[src/rtl/servo_pkg.sv]
// Shared types and constants for the servo motion sequencer.
package servo_pkg;

    localparam int POS_W  = 8;
    localparam int STEP_W = 4;

    typedef enum logic [1:0] {
        IDLE,
        MOVE,
        SETTLE
    } state_e;

    // Clock cycles per PWM frame: in_freq is in MHz, out_freq in Hz.
    function automatic int calc_period(input int in_freq, input int out_freq);
        longint p;
        p = (longint'(in_freq) * longint'(1000000)) / longint'(out_freq);
        return int'(p);
    endfunction

endpackage

[src/rtl/servo_frame_tick.sv]
// Free-running frame counter; tick marks the last cycle of each PWM frame.
module servo_frame_tick
    import servo_pkg::*;
#(
    parameter int in_freq  = 50,
    parameter int out_freq = 50
) (
    input  logic Main_clock,
    input  logic reset,
    output logic tick
);

    localparam int PERIOD = calc_period(in_freq, out_freq);
    localparam int CNT_W  = (PERIOD > 1) ? $clog2(PERIOD) : 1;
    localparam logic [CNT_W-1:0] LAST = CNT_W'(PERIOD - 1);

    logic [CNT_W-1:0] cnt_q, cnt_d;

    always_comb begin
        cnt_d = (cnt_q == LAST) ? '0 : cnt_q + 1'b1;
    end

    always_ff @(posedge Main_clock) begin
        if (reset) cnt_q <= '0;
        else       cnt_q <= cnt_d;
    end

    assign tick = (cnt_q == LAST);

endmodule

[src/rtl/servo_motion_sequencer.sv]
// Ramps duty_cycle toward commanded targets once per PWM frame, then settles and pulses done.
// Optional target clamping to [POS_MIN, POS_MAX] is enabled with SERVO_SOFT_LIMIT_EN.
module servo_motion_sequencer
    import servo_pkg::*;
#(
    parameter int               in_freq       = 50,
    parameter int               out_freq      = 50,
    parameter logic [POS_W-1:0] HOME_POS      = 8'd128,
    parameter int               SETTLE_FRAMES = 2,
    parameter logic [POS_W-1:0] POS_MIN       = 8'd0,
    parameter logic [POS_W-1:0] POS_MAX       = 8'd255
) (
    input  logic              Main_clock,
    input  logic              reset,
    input  logic              cmd_valid,
    output logic              cmd_ready,
    input  logic [POS_W-1:0]  cmd_target,
    input  logic [STEP_W-1:0] cmd_step,
    input  logic              hold,
    output logic [POS_W-1:0]  duty_cycle,
    output logic              busy,
    output logic              done
);

    localparam logic [3:0] SETTLE_LAST = (SETTLE_FRAMES > 0) ? 4'(SETTLE_FRAMES - 1) : 4'd0;

    logic tick;

    servo_frame_tick #(
        .in_freq (in_freq),
        .out_freq(out_freq)
    ) u_frame_tick (
        .Main_clock(Main_clock),
        .reset     (reset),
        .tick      (tick)
    );

    state_e             state_q, state_d;
    logic [POS_W-1:0]   duty_q, duty_d;
    logic [POS_W-1:0]   target_q, target_d;
    logic [STEP_W-1:0]  step_q, step_d;
    logic [3:0]         settle_q, settle_d;
    logic               done_q, done_d;
    logic [POS_W-1:0]   tgt_lim;

`ifdef SERVO_SOFT_LIMIT_EN
    assign tgt_lim = (cmd_target < POS_MIN) ? POS_MIN :
                     (cmd_target > POS_MAX) ? POS_MAX : cmd_target;
`else
    logic unused_limits;
    assign unused_limits = ^{POS_MIN, POS_MAX};
    assign tgt_lim = cmd_target;
`endif

    // 9-bit arithmetic so a carry or borrow snaps to the target instead of wrapping.
    logic [POS_W:0]   up_sum, dn_diff;
    logic [POS_W-1:0] up_next, dn_next;
    logic             frame_go;

    always_comb begin
        up_sum   = {1'b0, duty_q} + {5'b0, step_q};
        dn_diff  = {1'b0, duty_q} - {5'b0, step_q};
        up_next  = (up_sum >= {1'b0, target_q}) ? target_q : up_sum[POS_W-1:0];
        dn_next  = (dn_diff[POS_W] || (dn_diff[POS_W-1:0] <= target_q)) ? target_q
                                                                       : dn_diff[POS_W-1:0];
        frame_go = tick && !hold;
    end

    always_comb begin
        state_d  = state_q;
        duty_d   = duty_q;
        target_d = target_q;
        step_d   = step_q;
        settle_d = settle_q;
        done_d   = 1'b0;
        case (state_q)
            IDLE: begin
                if (cmd_valid) begin
                    target_d = tgt_lim;
                    step_d   = (cmd_step == '0) ? 4'd1 : cmd_step;
                    state_d  = MOVE;
                end
            end
            MOVE: begin
                if (frame_go) begin
                    if (duty_q == target_q) begin
                        if (SETTLE_FRAMES == 0) begin
                            state_d = IDLE;
                            done_d  = 1'b1;
                        end else begin
                            state_d  = SETTLE;
                            settle_d = 4'd0;
                        end
                    end else if (duty_q < target_q) begin
                        duty_d = up_next;
                    end else begin
                        duty_d = dn_next;
                    end
                end
            end
            SETTLE: begin
                if (frame_go) begin
                    if (settle_q == SETTLE_LAST) begin
                        state_d = IDLE;
                        done_d  = 1'b1;
                    end else begin
                        settle_d = settle_q + 4'd1;
                    end
                end
            end
            default: state_d = IDLE;
        endcase
    end

    always_ff @(posedge Main_clock) begin
        if (reset) begin
            state_q  <= IDLE;
            duty_q   <= HOME_POS;
            target_q <= '0;
            step_q   <= '0;
            settle_q <= '0;
            done_q   <= 1'b0;
        end else begin
            state_q  <= state_d;
            duty_q   <= duty_d;
            target_q <= target_d;
            step_q   <= step_d;
            settle_q <= settle_d;
            done_q   <= done_d;
        end
    end

    assign duty_cycle = duty_q;
    assign done       = done_q;
    assign cmd_ready  = (state_q == IDLE);
    assign busy       = (state_q != IDLE);

endmodule

[config.mk]
export PLATFORM = ihp-sg13g2
export DESIGN_NAME = servo_motion_sequencer
export DESIGN_NICKNAME = d
export VERILOG_FILES = /design/src/rtl/servo_pkg.sv /design/src/rtl/servo_frame_tick.sv /design/src/rtl/servo_motion_sequencer.sv
export SDC_FILE = /design/constraint.sdc
export NUM_CORES = 1
export LEC_CHECK = 0
export BUFFER_PORTS_ARGS = -buffer_cell sg13g2_buf_2
export CAP_MARGIN = 20
export CELL_PAD_IN_SITES_DETAIL_PLACEMENT = 0
export CELL_PAD_IN_SITES_GLOBAL_PLACEMENT = 1
export CORE_MARGIN = 20
export CORE_UTILIZATION = 49
export CTS_BUF_LIST = sg13g2_buf_4
export DETAILED_ROUTE_END_ITERATION = 8
export HOLD_SLACK_MARGIN = 0.15
export PLACE_DENSITY = 0.87
export SYNTH_ARGS = -nofsm -noshare
export SYNTH_HDL_FRONTEND = slang
export SYNTH_HIERARCHICAL = 1
export SYNTH_SLANG_ARGS = --single-unit
[constraint.sdc]
create_clock -name Main_clock -period 2.15 [get_ports Main_clock]
set_input_delay 0.1075 -clock Main_clock [delete_from_list [all_inputs] [get_ports Main_clock]]
set_output_delay 0.1075 -clock Main_clock [all_outputs]
set_load 0.05 [all_outputs]
; ---- Word level (Yosys, flattened, before mapping)
; Cells that the tools add are included.
[word_totals]
register_bits = 47
out_inout_bits = 11
word_cells = 57
[op_classes]
n_addsub = 4
order_cmp = 3
eq_ne = 11
mux = 16
bitwise_logic = 3
n_reduce_logical = 13
[op_table]
columns = operator, n
row1 = $mux W8, 3
row2 = $add A20 B1 Y20 const B, 1
row3 = $eq A20 B20 Y1 const B, 1
row4 = $mux W4, 5
row5 = $ne A2 B2 Y1 const B, 6
row6 = $mux W2, 5
row7 = $reduce_and A5 Y1, 2
row8 = $add A8 B4 Y9, 1
row9 = $ge A9 B8 Y1, 1
row10 = $sub A8 B4 Y9, 1
row11 = $eq A8 B8 Y1, 1
row12 = $le A8 B8 Y1, 1
row13 = $lt A8 B8 Y1, 1
row14 = $pmux W4 S2, 1
row15 = $pmux W2 S3, 1
row16 = $add A4 B1 Y4 const B, 1
row17 = $eq A4 B1 Y1 const B, 1
row18 = $logic_not A4 Y1, 1
row19 = $reduce_bool A2 Y1, 2
row20 = $not A1 Y1, 3
row21 = $reduce_and A3 Y1, 1
row22 = $reduce_or A3 Y1, 1
row23 = $eq A2 B1 Y1 const B, 1
row24 = $eq A2 B2 Y1 const B, 1
row25 = 7 further kinds, 7

; ---- Logic depth before layout (Yosys ltp)
; Gate-level depths: netlist of run 1.
[depth]
depth_word = 5
ltp_mapped = 12
mapped_depth_nobuf = 10

; ---- Modules after synthesis
; Netlist of run 1, hierarchy kept.
[by_module_without_submodules]
columns = module, n_inst, cells_per_inst, area_each_um2
row1 = servo_motion_sequencer, 1, 349, 4427.0
row2 = servo_frame_tick, 1, 108, 1877.9

; ---- Worst setup path after synthesis of run 1
; OpenSTA, ideal clock, no wires.
[synth_path]
path_kind = register to register
from = register duty_q[0] (netlist: duty_cycle[0])
to = register duty_q[3] (netlist: duty_cycle[3])
setup_time_ps = 138
arrival_ps = 1855
setup_slack_ps = 157
path_stages_with_launch = 12
n_path_buf = 1
synth_period_minus_slack_ps = 1993
path_cell_list = dfrbpq_1 > buf_8 > nor2b_2 > a221oi_1 > nand3_1 > a21o_1 > mux2_1 > nand3b_1 > o21ai_1 > and2_2 > mux2_1 > a221oi_1
[synth_between]
elab_chain_len = 5
elab_cells_between_ends = 12
classes_between = 2 x add/sub / 3 x order compare / 1 x eq/ne / 3 x mux / 1 x bitwise / 2 x reduce/logical
[synth_lines]
columns = item, line_no
row1 = from (decl), servo_motion_sequencer.sv:39  ; logic [POS_W-1:0] duty_q, duty_d;
row2 = from (signal assigned), servo_motion_sequencer.sv:125  ; duty_q <= duty_d;
row3 = $sub A8 B4 Y9, servo_motion_sequencer.sv:62  ; dn_diff = {1'b0, duty_q} - {5'b0, step_q};
row4 = $le A8 B8 Y1, servo_motion_sequencer.sv:64  ; dn_next = (dn_diff[POS_W] || (dn_diff[POS_W-1:0] <= target_q)) ? target_q
row5 = $logic_or A1 B1 Y1, servo_motion_sequencer.sv:64
row6 = $mux W8, servo_motion_sequencer.sv:64
row7 = $mux W8, servo_motion_sequencer.sv:94  ; end else if (duty_q < target_q) begin
; Parallel ways exist; a longest one is shown, timed or not.
; A chain may end at the register's enable or synchronous reset.

; ---- Worst setup path in the final report of run 1
[layout_path]
from = register step_q[1]
to = register duty_q[3] (netlist: duty_cycle[3])
[layout_between]
elab_chain_len = 5
elab_cells_between_ends = 8
classes_between = 2 x add/sub / 2 x order compare / 3 x mux / 1 x reduce/logical
[layout_lines]
columns = item, line_no
row1 = from (decl), servo_motion_sequencer.sv:41  ; logic [STEP_W-1:0] step_q, step_d;
row2 = from (signal assigned), servo_motion_sequencer.sv:127  ; step_q <= step_d;
row3 = $sub A8 B4 Y9, servo_motion_sequencer.sv:62
row4 = $le A8 B8 Y1, servo_motion_sequencer.sv:64
row5 = $logic_or A1 B1 Y1, servo_motion_sequencer.sv:64
row6 = $mux W8, servo_motion_sequencer.sv:64
row7 = $mux W8 *, servo_motion_sequencer.sv:94
; Mark *: on every way between the ends. The rest lies on a longest branch, timed or not.

==> results.json, run 1 <==
{
  "outcome": "completed",
  "core_area_sq_um": 12400,
  "drv_fanout": 0,
  "power_w": 0.00177,
  "initial_core_util": 0.510,
  "nets": 582,
  "worst_pin_slew_ps": 341,
  "cts_buffers": 9,
  "pwr-share-clk": 0.197,
  "die_area_sq_um": 23500,
  "routed_wl_um": 12300,
  "drv_slew": 0,
  "path_class": "reg2reg",
  "p_sw_frac": 0.184,
  "antenna_found_initial": 0,
  "hold_depth": 5,
  "p_int_w": 0.00144,
  "io-pin-count": 27,
  "power_density_nw_per_um2": 246,
  "overflow": 0,
  "grt_use_total": 0.0714,
  "drtAntennaViolNets": 0,
  "netSwitchingPower_w": 0.000326,
  "synth_seq_cells": 47,
  "arrival_ps": 2150,
  "final_cell_mix": "nand2_1, nor2_1, dfrbpq_1, tiehi, a21oi_1",
  "reg2regPathDepth": 10,
  "max_freq_ghz": 0.486,
  "synth_cell_types": 38,
  "cts-root-buf": "buf_4",
  "hpwl_um": 9440,
  "cts_tree": "done",
  "grt_max_degree": 9,
  "drtIter0Drc": 242,
  "power_leakage_nw": 345,
  "cts_buffer_depth": 2,
  "crit_fanout": 5,
  "wl_per_cell_um": 21.7,
  "num_vias": 3419,
  "fin_crit_sh": 0.956,
  "h-tree-depth": 3,
  "drc": 0,
  "critical_path_required_ps": 2240,
  "hold_viol": 0,
  "antennaDiodeCount": 0,
  "setup_viol": 0,
  "die-width_um": 153,
  "vdd_drop_max_v": 0.00259,
  "postSynthAreaPerCell_sq_um": 13.8,
  "synthCells": 457,
  "layout_min_cycle_time_ps": 2060,
  "ys_seq_area_frac": 0.365,
  "seqPwrFrac": 0.686,
  "grt_pass1_wl_um": 19800,
  "ys_warn_count": 4,
  "area_growth_pct": 14.0,
  "insertion_delay_ps": 230,
  "syn_area_sq_um": 6310,
  "place_congestion": 0.476,
  "final_common_cell": "nand2_1",
  "port_buffers": 26,
  "max_slew_margin": 0.864,
  "first_pass_iters": 4,
  "layout-drive-gt1-share": 0.0903,
  "rows": 29,
  "ys.flop_type": "dfrbpq_1",
  "worstHoldPathType": "in2reg",
  "taps": 0,
  "p_comb_frac": 0.117,
  "grt_pass1_vias": 3196,
  "fin_worst_skew_ps": 6.05,
  "start_kind": "flop",
  "maxCapViolations": 0,
  "endpoint_kind": "flop",
  "clkSlewWorstSetupHoldPaths_ps": 50,
  "clock_sinks": 47,
  "viasPerCell": 6.05,
  "die_h_um": 153,
  "tns_ps": 0
}
cell families after synthesis:
| logic type | share of synthesized area |
|---|---|
| other | 0.00230 |
| muxes | 0.0144 |
| and+or+nand+nor | 0.311 |
| DFF | 0.365 |
| buffers and inverters | 0.0671 |
| AOI/OAI and AO/OA | 0.164 |
| xor gates and xnor gates | 0.0760 |
metrics by stage:
stage	utilization	cells	hold slack (ps)	instance area (sq um)	setup WS (ps)
2_1_floorplan	-	502	163	6630	157
3_3_place_gp	0.550	538	279	6800	87.9
3_5_place_dp	0.550	538	283	6800	48.5
4_1_cts	0.578	561	169	7150	35.1
5_1_grt	0.582	565	174	7190	-22.5
6_report	0.582	565	180	7190	93.6
power by group through the flow:
stage / clock network [W] / registers [W] / logic [W]
3_3_place_gp: 0 / 0.00123 / 0.000181
2_1_floorplan: 0 / 0.00122 / 0.000145
3_5_place_dp: 0 / 0.00123 / 0.000184
6_report: 0.000347 / 0.00121 / 0.000207
4_1_cts: 0.000360 / 0.00121 / 0.000199
5_1_grt: 0.000391 / 0.00121 / 0.000226
state kept, by name (all words and copies together) (netlist names):
name,count
duty_cycle,8
step_q,4
state_q,2
done,1
settle_q,4
u_frame_tick/cnt_q,20
target_q,8
critical path, cell delays in order (launching register included):
cell	delay (ps)
dfrbpq_1	220
nor2b_1	110
a221oi_1	170
nand3_1	190
a21o_1	200
mux2_1	170
nand3b_1	110
o21ai_1	240
and2_2	210
mux2_1	170
a221oi_1	140
repair_timing:
action | in CTS | in global routing
hold buffers | 13 | 0
setup buffers | 0 | 4
endpoints found under the setup margin | 0 | 7
gates resized for setup | 0 | 4
hold endpoints to repair | 13 | 0
synth_stat cells, types with 12 or more instances:
library cell | number | area, sq um
nand2_1 | 61 | 443
nor2_1 | 53 | 385
dfrbpq_1 | 47 | 2300
a21oi_1 | 39 | 354
o21ai_1 | 34 | 308
inv_1 | 19 | 103
xnor2_1 | 19 | 276
nor3_1 | 17 | 154
nand3_1 | 16 | 145
nor2b_1 | 16 | 145
nand2b_1 | 14 | 127
xor2_1 | 14 | 203
a221oi_1 | 12 | 174
metal layers:
layer   vias to the layer above  wire length [um]  GRT usage
Metal3                      110              4770     0.0962
Metal2                     1530              7030      0.201
Metal4                        0               472    0.00175
Metal1                     1779                 -          -
Metal5                        -                 0          0
layout make-up:
class	count	area [sq um]
clock buffer	9	131
timing repair buffer	76	722
fill	729	5170
tie	47	341
inverter	20	111
sequential	47	2300
multi-input combinational	365	3580
clock inverter	1	5.44
worst paths after layout:
path / startpoint / to / slack [ps]
max reg2reg: step_q[1]$_SDFFE_PP0P_ / duty_cycle[3]$_SDFFE_PP0P_ / 90
min reg2reg: u_frame_tick/cnt_q[19]$_SDFF_PP0_ / u_frame_tick/cnt_q[19]$_SDFF_PP0_ / 320
max: step_q[1]$_SDFFE_PP0P_ / duty_cycle[3]$_SDFFE_PP0P_ / 90
min: cmd_valid / state_q[0]$_SDFFE_PP0P_ / 180
No activity file was read; power rests on OpenSTA's default activity.
==> inputs of run 2 (changes only) <==
==> constraint.sdc (replaced) <==
create_clock -name Main_clock -period 2.15 [get_ports Main_clock]
set_input_delay 0 -clock Main_clock [delete_from_list [all_inputs] [get_ports Main_clock]]
set_output_delay 0 -clock Main_clock [all_outputs]
set_load 0.05 [all_outputs]
==> results.json, run 2 (synthesis gave the netlist of run 1 again) <==
{
  "max_freq_ghz": 0.489,
  "setup_ws_ps": 104,
  "initial_core_util": 0.510,
  "busiest_layer": "Metal2",
  "io-pin-count": 27,
  "rows": 29,
  "use_metal2": 0.208,
  "die-width_um": 153,
  "seqPwrFrac": 0.677,
  "instances_no_fill": 584,
  "path_delay_family": "compound AO/OA/AOI/OAI gates",
  "layout_min_cycle_time_ps": 2050,
  "power_w": 0.00179,
  "grtUsagemetal4": 0.00175,
  "crit_fanout": 5,
  "final_area_sq_um": 7500,
  "viasPerCell": 5.98,
  "grt_pass1_wl_um": 20400,
  "critical_path_required_ps": 2240,
  "antenna_found_initial": 0,
  "overflow": 0,
  "num_vias": 3495,
  "dp_cells": 538,
  "cts-root-buf": "buf_4",
  "die_h_um": 153,
  "fin_worst_skew_ps": 5.92,
  "slowest_stage": "o21ai_1",
  "vdd_drop_max_v": 0.00201,
  "p_comb_frac": 0.126,
  "netSwitchingPower_w": 0.000331,
  "h-tree-depth": 3,
  "drv_slew": 0,
  "grt_use_total": 0.0736,
  "worstHoldPathType": "reg2reg",
  "final_common_cell": "nand2_1",
  "p_sw_frac": 0.185,
  "port_buffers": 26,
  "die_area_sq_um": 23500,
  "nets": 601,
  "arrival_ps": 2140,
  "core_area_sq_um": 12400,
  "place_congestion": 0.476,
  "hold_viol": 0,
  "fillers": 700,
  "drtAntennaViolNets": 0,
  "power_leakage_nw": 334,
  "crit_path_max_incr_delay_ps": 240,
  "taps": 0,
  "insertion_delay_ps": 230,
  "cts_tree": "done",
  "path_class": "reg2reg",
  "fin_crit_sh": 0.951,
  "grt_use_metal3": 0.0985,
  "setup_viol": 0,
  "maxCapViolations": 0,
  "worst_pin_slew_ps": 342,
  "final_cell_mix": "nand2_1, nor2_1, dfrbpq_1, tiehi, a21oi_1",
  "p_int_w": 0.00146,
  "fin_hold_ws_ps": 322,
  "hpwl_um": 9440,
  "path_cells": "nor2b_1, a221oi_1, nand3_1, a21o_1, mux2_1, nand3b_1, o21ai_1, and2_2, mux2_1, a221oi_1",
  "pwr-share-clk": 0.196,
  "drtIter0Drc": 280,
  "grt_max_degree": 9,
  "routed_wl_um": 12600,
  "start_kind": "flop",
  "largest_reg_flops": 20,
  "endpoint_kind": "flop",
  "first_pass_iters": 4,
  "antennaDiodeCount": 0,
  "drv_fanout": 0,
  "clkSlewWorstSetupHoldPaths_ps": 50,
  "critPathBufInv": 0,
  "layout-drive-gt1-share": 0.0873,
  "cts_buffer_depth": 2,
  "place_area_sq_um": 6800,
  "clock_sinks": 47,
  "max_slew_margin": 0.864,
  "cts_buffers": 9,
  "outcome": "completed",
  "grt_pass1_vias": 3287,
  "power_density_nw_per_um2": 238,
  "area_growth_pct": 19.0,
  "top_register": "u_frame_tick/cnt_q",
  "drc": 0,
  "wl_per_cell_um": 21.7,
  "pre_cts_slack_ps": 48.5
}
==> run 2: cell types whose count changed in the layout (fill, tap and decap cells not counted), sizes merged <==
cell / previous run / this run
dlygate4sd3: 13 / 32
==> run 2: power groups by stage <==
stage	sequential, W	combinational, W	clock (W)
6_report	0.00121	0.000226	0.000351
5_1_grt	0.00121	0.000247	0.000391
4_1_cts	0.00121	0.000218	0.000360
3_5_place_dp	0.00123	0.000184	0
3_3_place_gp	0.00123	0.000181	0
2_1_floorplan	0.00122	0.000145	0
==> run 2: worst register-to-register path: cells and delay by family (launching register included) <==
family,cells,stage delay [ps]
flip-flops,1,220
AO/OA/AOI/OAI,4,750
AND/OR/NAND/NOR,4,620
multiplexers,2,340
==> run 2: routing by layer <==
metal | share of wire | wire length (um)
Metal2 | 0.57 | 7200
Metal3 | 0.38 | 4840
Metal4 | 0.047 | 600
Metal5 | 0 | 0
==> run 2: worst paths after layout <==
kind                                          start                                 to  slack, ps  depth (start not counted)
setup / recovery             step_q[1]$_SDFFE_PP0P_         duty_cycle[3]$_SDFFE_PP0P_        100                         10
hold / removal    u_frame_tick/cnt_q[19]$_SDFF_PP0_  u_frame_tick/cnt_q[19]$_SDFF_PP0_        320                          2
setup reg to reg             step_q[1]$_SDFFE_PP0P_         duty_cycle[3]$_SDFFE_PP0P_        100                         10
hold reg to reg   u_frame_tick/cnt_q[19]$_SDFF_PP0_  u_frame_tick/cnt_q[19]$_SDFF_PP0_        320                          2
==> run 2: timing repair <==
action                                  4_1_cts  5_1_grt
resized for setup                             0        4
endpoints found under the hold margin        25        0
hold buffers                                 32        0
setup buffers                                 0        4
endpoints found under the setup margin        0        7
==> run 2: area by class of cell <==
| class | count | area (sq um) | area share |
|---|---|---|---|
| timing repair buffer | 95 | 1030 | 0.138 |
| clock inverter | 1 | 5.44 | 0.000726 |
| clock buffer | 9 | 131 | 0.0174 |
| tie | 47 | 341 | 0.0455 |
| sequential | 47 | 2300 | 0.307 |
| multi-input combinational | 365 | 3580 | 0.477 |
| inverter | 20 | 111 | 0.0148 |
==> run 2: stage by stage <==
| stage | util | setup TNS [ps] |
|---|---|---|
| global placement | 0.550 | 0 |
| detailed placement | 0.550 | 0 |
| floorplan | - | 0 |
| finish | 0.607 | 0 |
| global route | 0.607 | -57.4 |
| CTS | 0.603 | 0 |
==> inputs of run 3 (changes only) <==
==> constraint.sdc (replaced) <==
create_clock -name Main_clock -period 2.29 [get_ports Main_clock]
set_input_delay 0 -clock Main_clock [delete_from_list [all_inputs] [get_ports Main_clock]]
set_output_delay 0 -clock Main_clock [all_outputs]
set_load 0.05 [all_outputs]
==> results.json, run 3 (synthesis gave the netlist of run 1 again) <==
{
  "outcome": "completed",
  "max_freq_ghz": 0.474,
  "layout_min_cycle_time_ps": 2110,
  "place_congestion": 0.478,
  "grt_pass1_vias": 3319,
  "area_growth_pct": 16.9,
  "layout-drive-gt1-share": 0.0804,
  "dr_wl_metal4_um": 576,
  "taps": 0,
  "grt_use_total": 0.0719,
  "core_area_sq_um": 12400,
  "drtIter0Drc": 214,
  "antennaDiodeCount": 0,
  "max_slew_margin": 0.868,
  "rows": 29,
  "first_pass_iters": 6,
  "top_register": "u_frame_tick/cnt_q",
  "drc": 0,
  "path_class": "reg2reg",
  "cts_tree": "done",
  "hold_depth": 2,
  "worstHoldPathType": "reg2reg",
  "arrival_ps": 2200,
  "multiInputGateArea_sq_um": 3570,
  "maxCapViolations": 0,
  "insertion_delay_ps": 230,
  "die_h_um": 153,
  "slowest_stage": "nor3_1",
  "dr_wl_metal3_um": 4740,
  "antenna_found_initial": 0,
  "cts-root-buf": "buf_4",
  "clkSlewWorstSetupHoldPaths_ps": 50,
  "cp.depth": 10,
  "crit_top_cell": "a221oi_1",
  "overflow": 0,
  "critical_path_required_ps": 2380,
  "hold_viol": 0,
  "power_leakage_nw": 342,
  "grt_pass1_wl_um": 20100,
  "cts_buffer_depth": 2,
  "critPathBufInv": 1,
  "wirelength_metal2_um": 6940,
  "final_common_cell": "nand2_1",
  "routed_wl_um": 12300,
  "die-width_um": 153,
  "worst_pin_slew_ps": 331,
  "path_delay_family": "simple AND/OR/NAND/NOR gates",
  "initial_core_util": 0.510,
  "start_kind": "flop",
  "fin_crit_sh": 0.922,
  "fin_hold_ws_ps": 321,
  "power_density_nw_per_um2": 226,
  "reg2regPathDepth": 10,
  "nets": 589,
  "drtAntennaViolNets": 0,
  "register_area_sq_um": 2300,
  "crit_fanout": 7,
  "vdd_drop_max_v": 0.00376,
  "place_area_sq_um": 6760,
  "drv_slew": 0,
  "grt_max_degree": 9,
  "hpwl_um": 9260,
  "num_vias": 3420,
  "cts_buffers": 9,
  "crit_path_max_incr_delay_ps": 300,
  "drv_fanout": 0,
  "wl_per_cell_um": 21.4,
  "largest_reg_flops": 20,
  "rsz0062_at_grt": "false",
  "die_area_sq_um": 23500,
  "fin_worst_skew_ps": 8.08,
  "endpoint_kind": "flop",
  "final_area_sq_um": 7370,
  "port_buffers": 26,
  "final_cell_mix": "nand2_1, nor2_1, dfrbpq_1, tiehi, a21oi_1",
  "io-pin-count": 27,
  "setup_viol": 0,
  "viasPerCell": 5.98,
  "tns_ps": 0,
  "clock_sinks": 47,
  "h-tree-depth": 3,
  "path_cells": "nor2b_1, a221oi_1, nand3_1, a21oi_2, buf_1, nor4_1, nor3_1, and2_2, mux2_1, a221oi_1",
  "fillers": 699
}
## run 3: layout make-up
type | count | share of cell area
inverter | 20 | 0.0150
tie | 47 | 0.0463
clock buffer | 9 | 0.0177
multi-input combinational | 365 | 0.484
clock inverter | 1 | 0.000739
sequential | 47 | 0.312
timing repair buffer | 83 | 0.124
## run 3: final timing paths
kind,start,to,slack (ps)
hold reg to reg,u_frame_tick/cnt_q[19]$_SDFF_PP0_,u_frame_tick/cnt_q[19]$_SDFF_PP0_,320
setup reg to reg,step_q[1]$_SDFFE_PP0P_,duty_cycle[3]$_SDFFE_PP0P_,180
setup / recovery,step_q[1]$_SDFFE_PP0P_,duty_cycle[3]$_SDFFE_PP0P_,180
hold / removal,u_frame_tick/cnt_q[19]$_SDFF_PP0_,u_frame_tick/cnt_q[19]$_SDFF_PP0_,320
## run 3: metrics by stage
| step | worst slack (ps) | util | instances | power [W] |
|---|---|---|---|---|
| floorplan | 297 | - | 502 | 0.00128 |
| global placement | 243 | 0.547 | 533 | 0.00132 |
| detailed placement | 214 | 0.547 | 533 | 0.00132 |
| CTS | 199 | 0.596 | 572 | 0.00167 |
| global route | 4.56 | 0.596 | 572 | 0.00172 |
| finish | 179 | 0.596 | 572 | 0.00167 |
## run 3: tightest hold or removal path, stage by stage, from the launching register on
cell and delay, ps:
dfrbpq_1 190, o21ai_1 40, a21oi_1 50
## run 3: per-layer routing
metal,share of wire,GRT usage,vias to the layer above
Metal5,0,0,-
Metal4,0.047,0.00194,0
Metal3,0.39,0.0975,95
Metal2,0.57,0.202,1539
Metal1,-,-,1786
## run 3: where the power goes
group          switching (W)  internal [W]
combinational       0.000110     0.0000937
sequential         0.0000144       0.00112
clock               0.000178      0.000146
total               0.000303       0.00136
## run 3: repair_timing
action                    CTS  global route
setup buffers               0             0
resized for setup           0             0
hold buffers               29             0
hold endpoints to repair   26             0
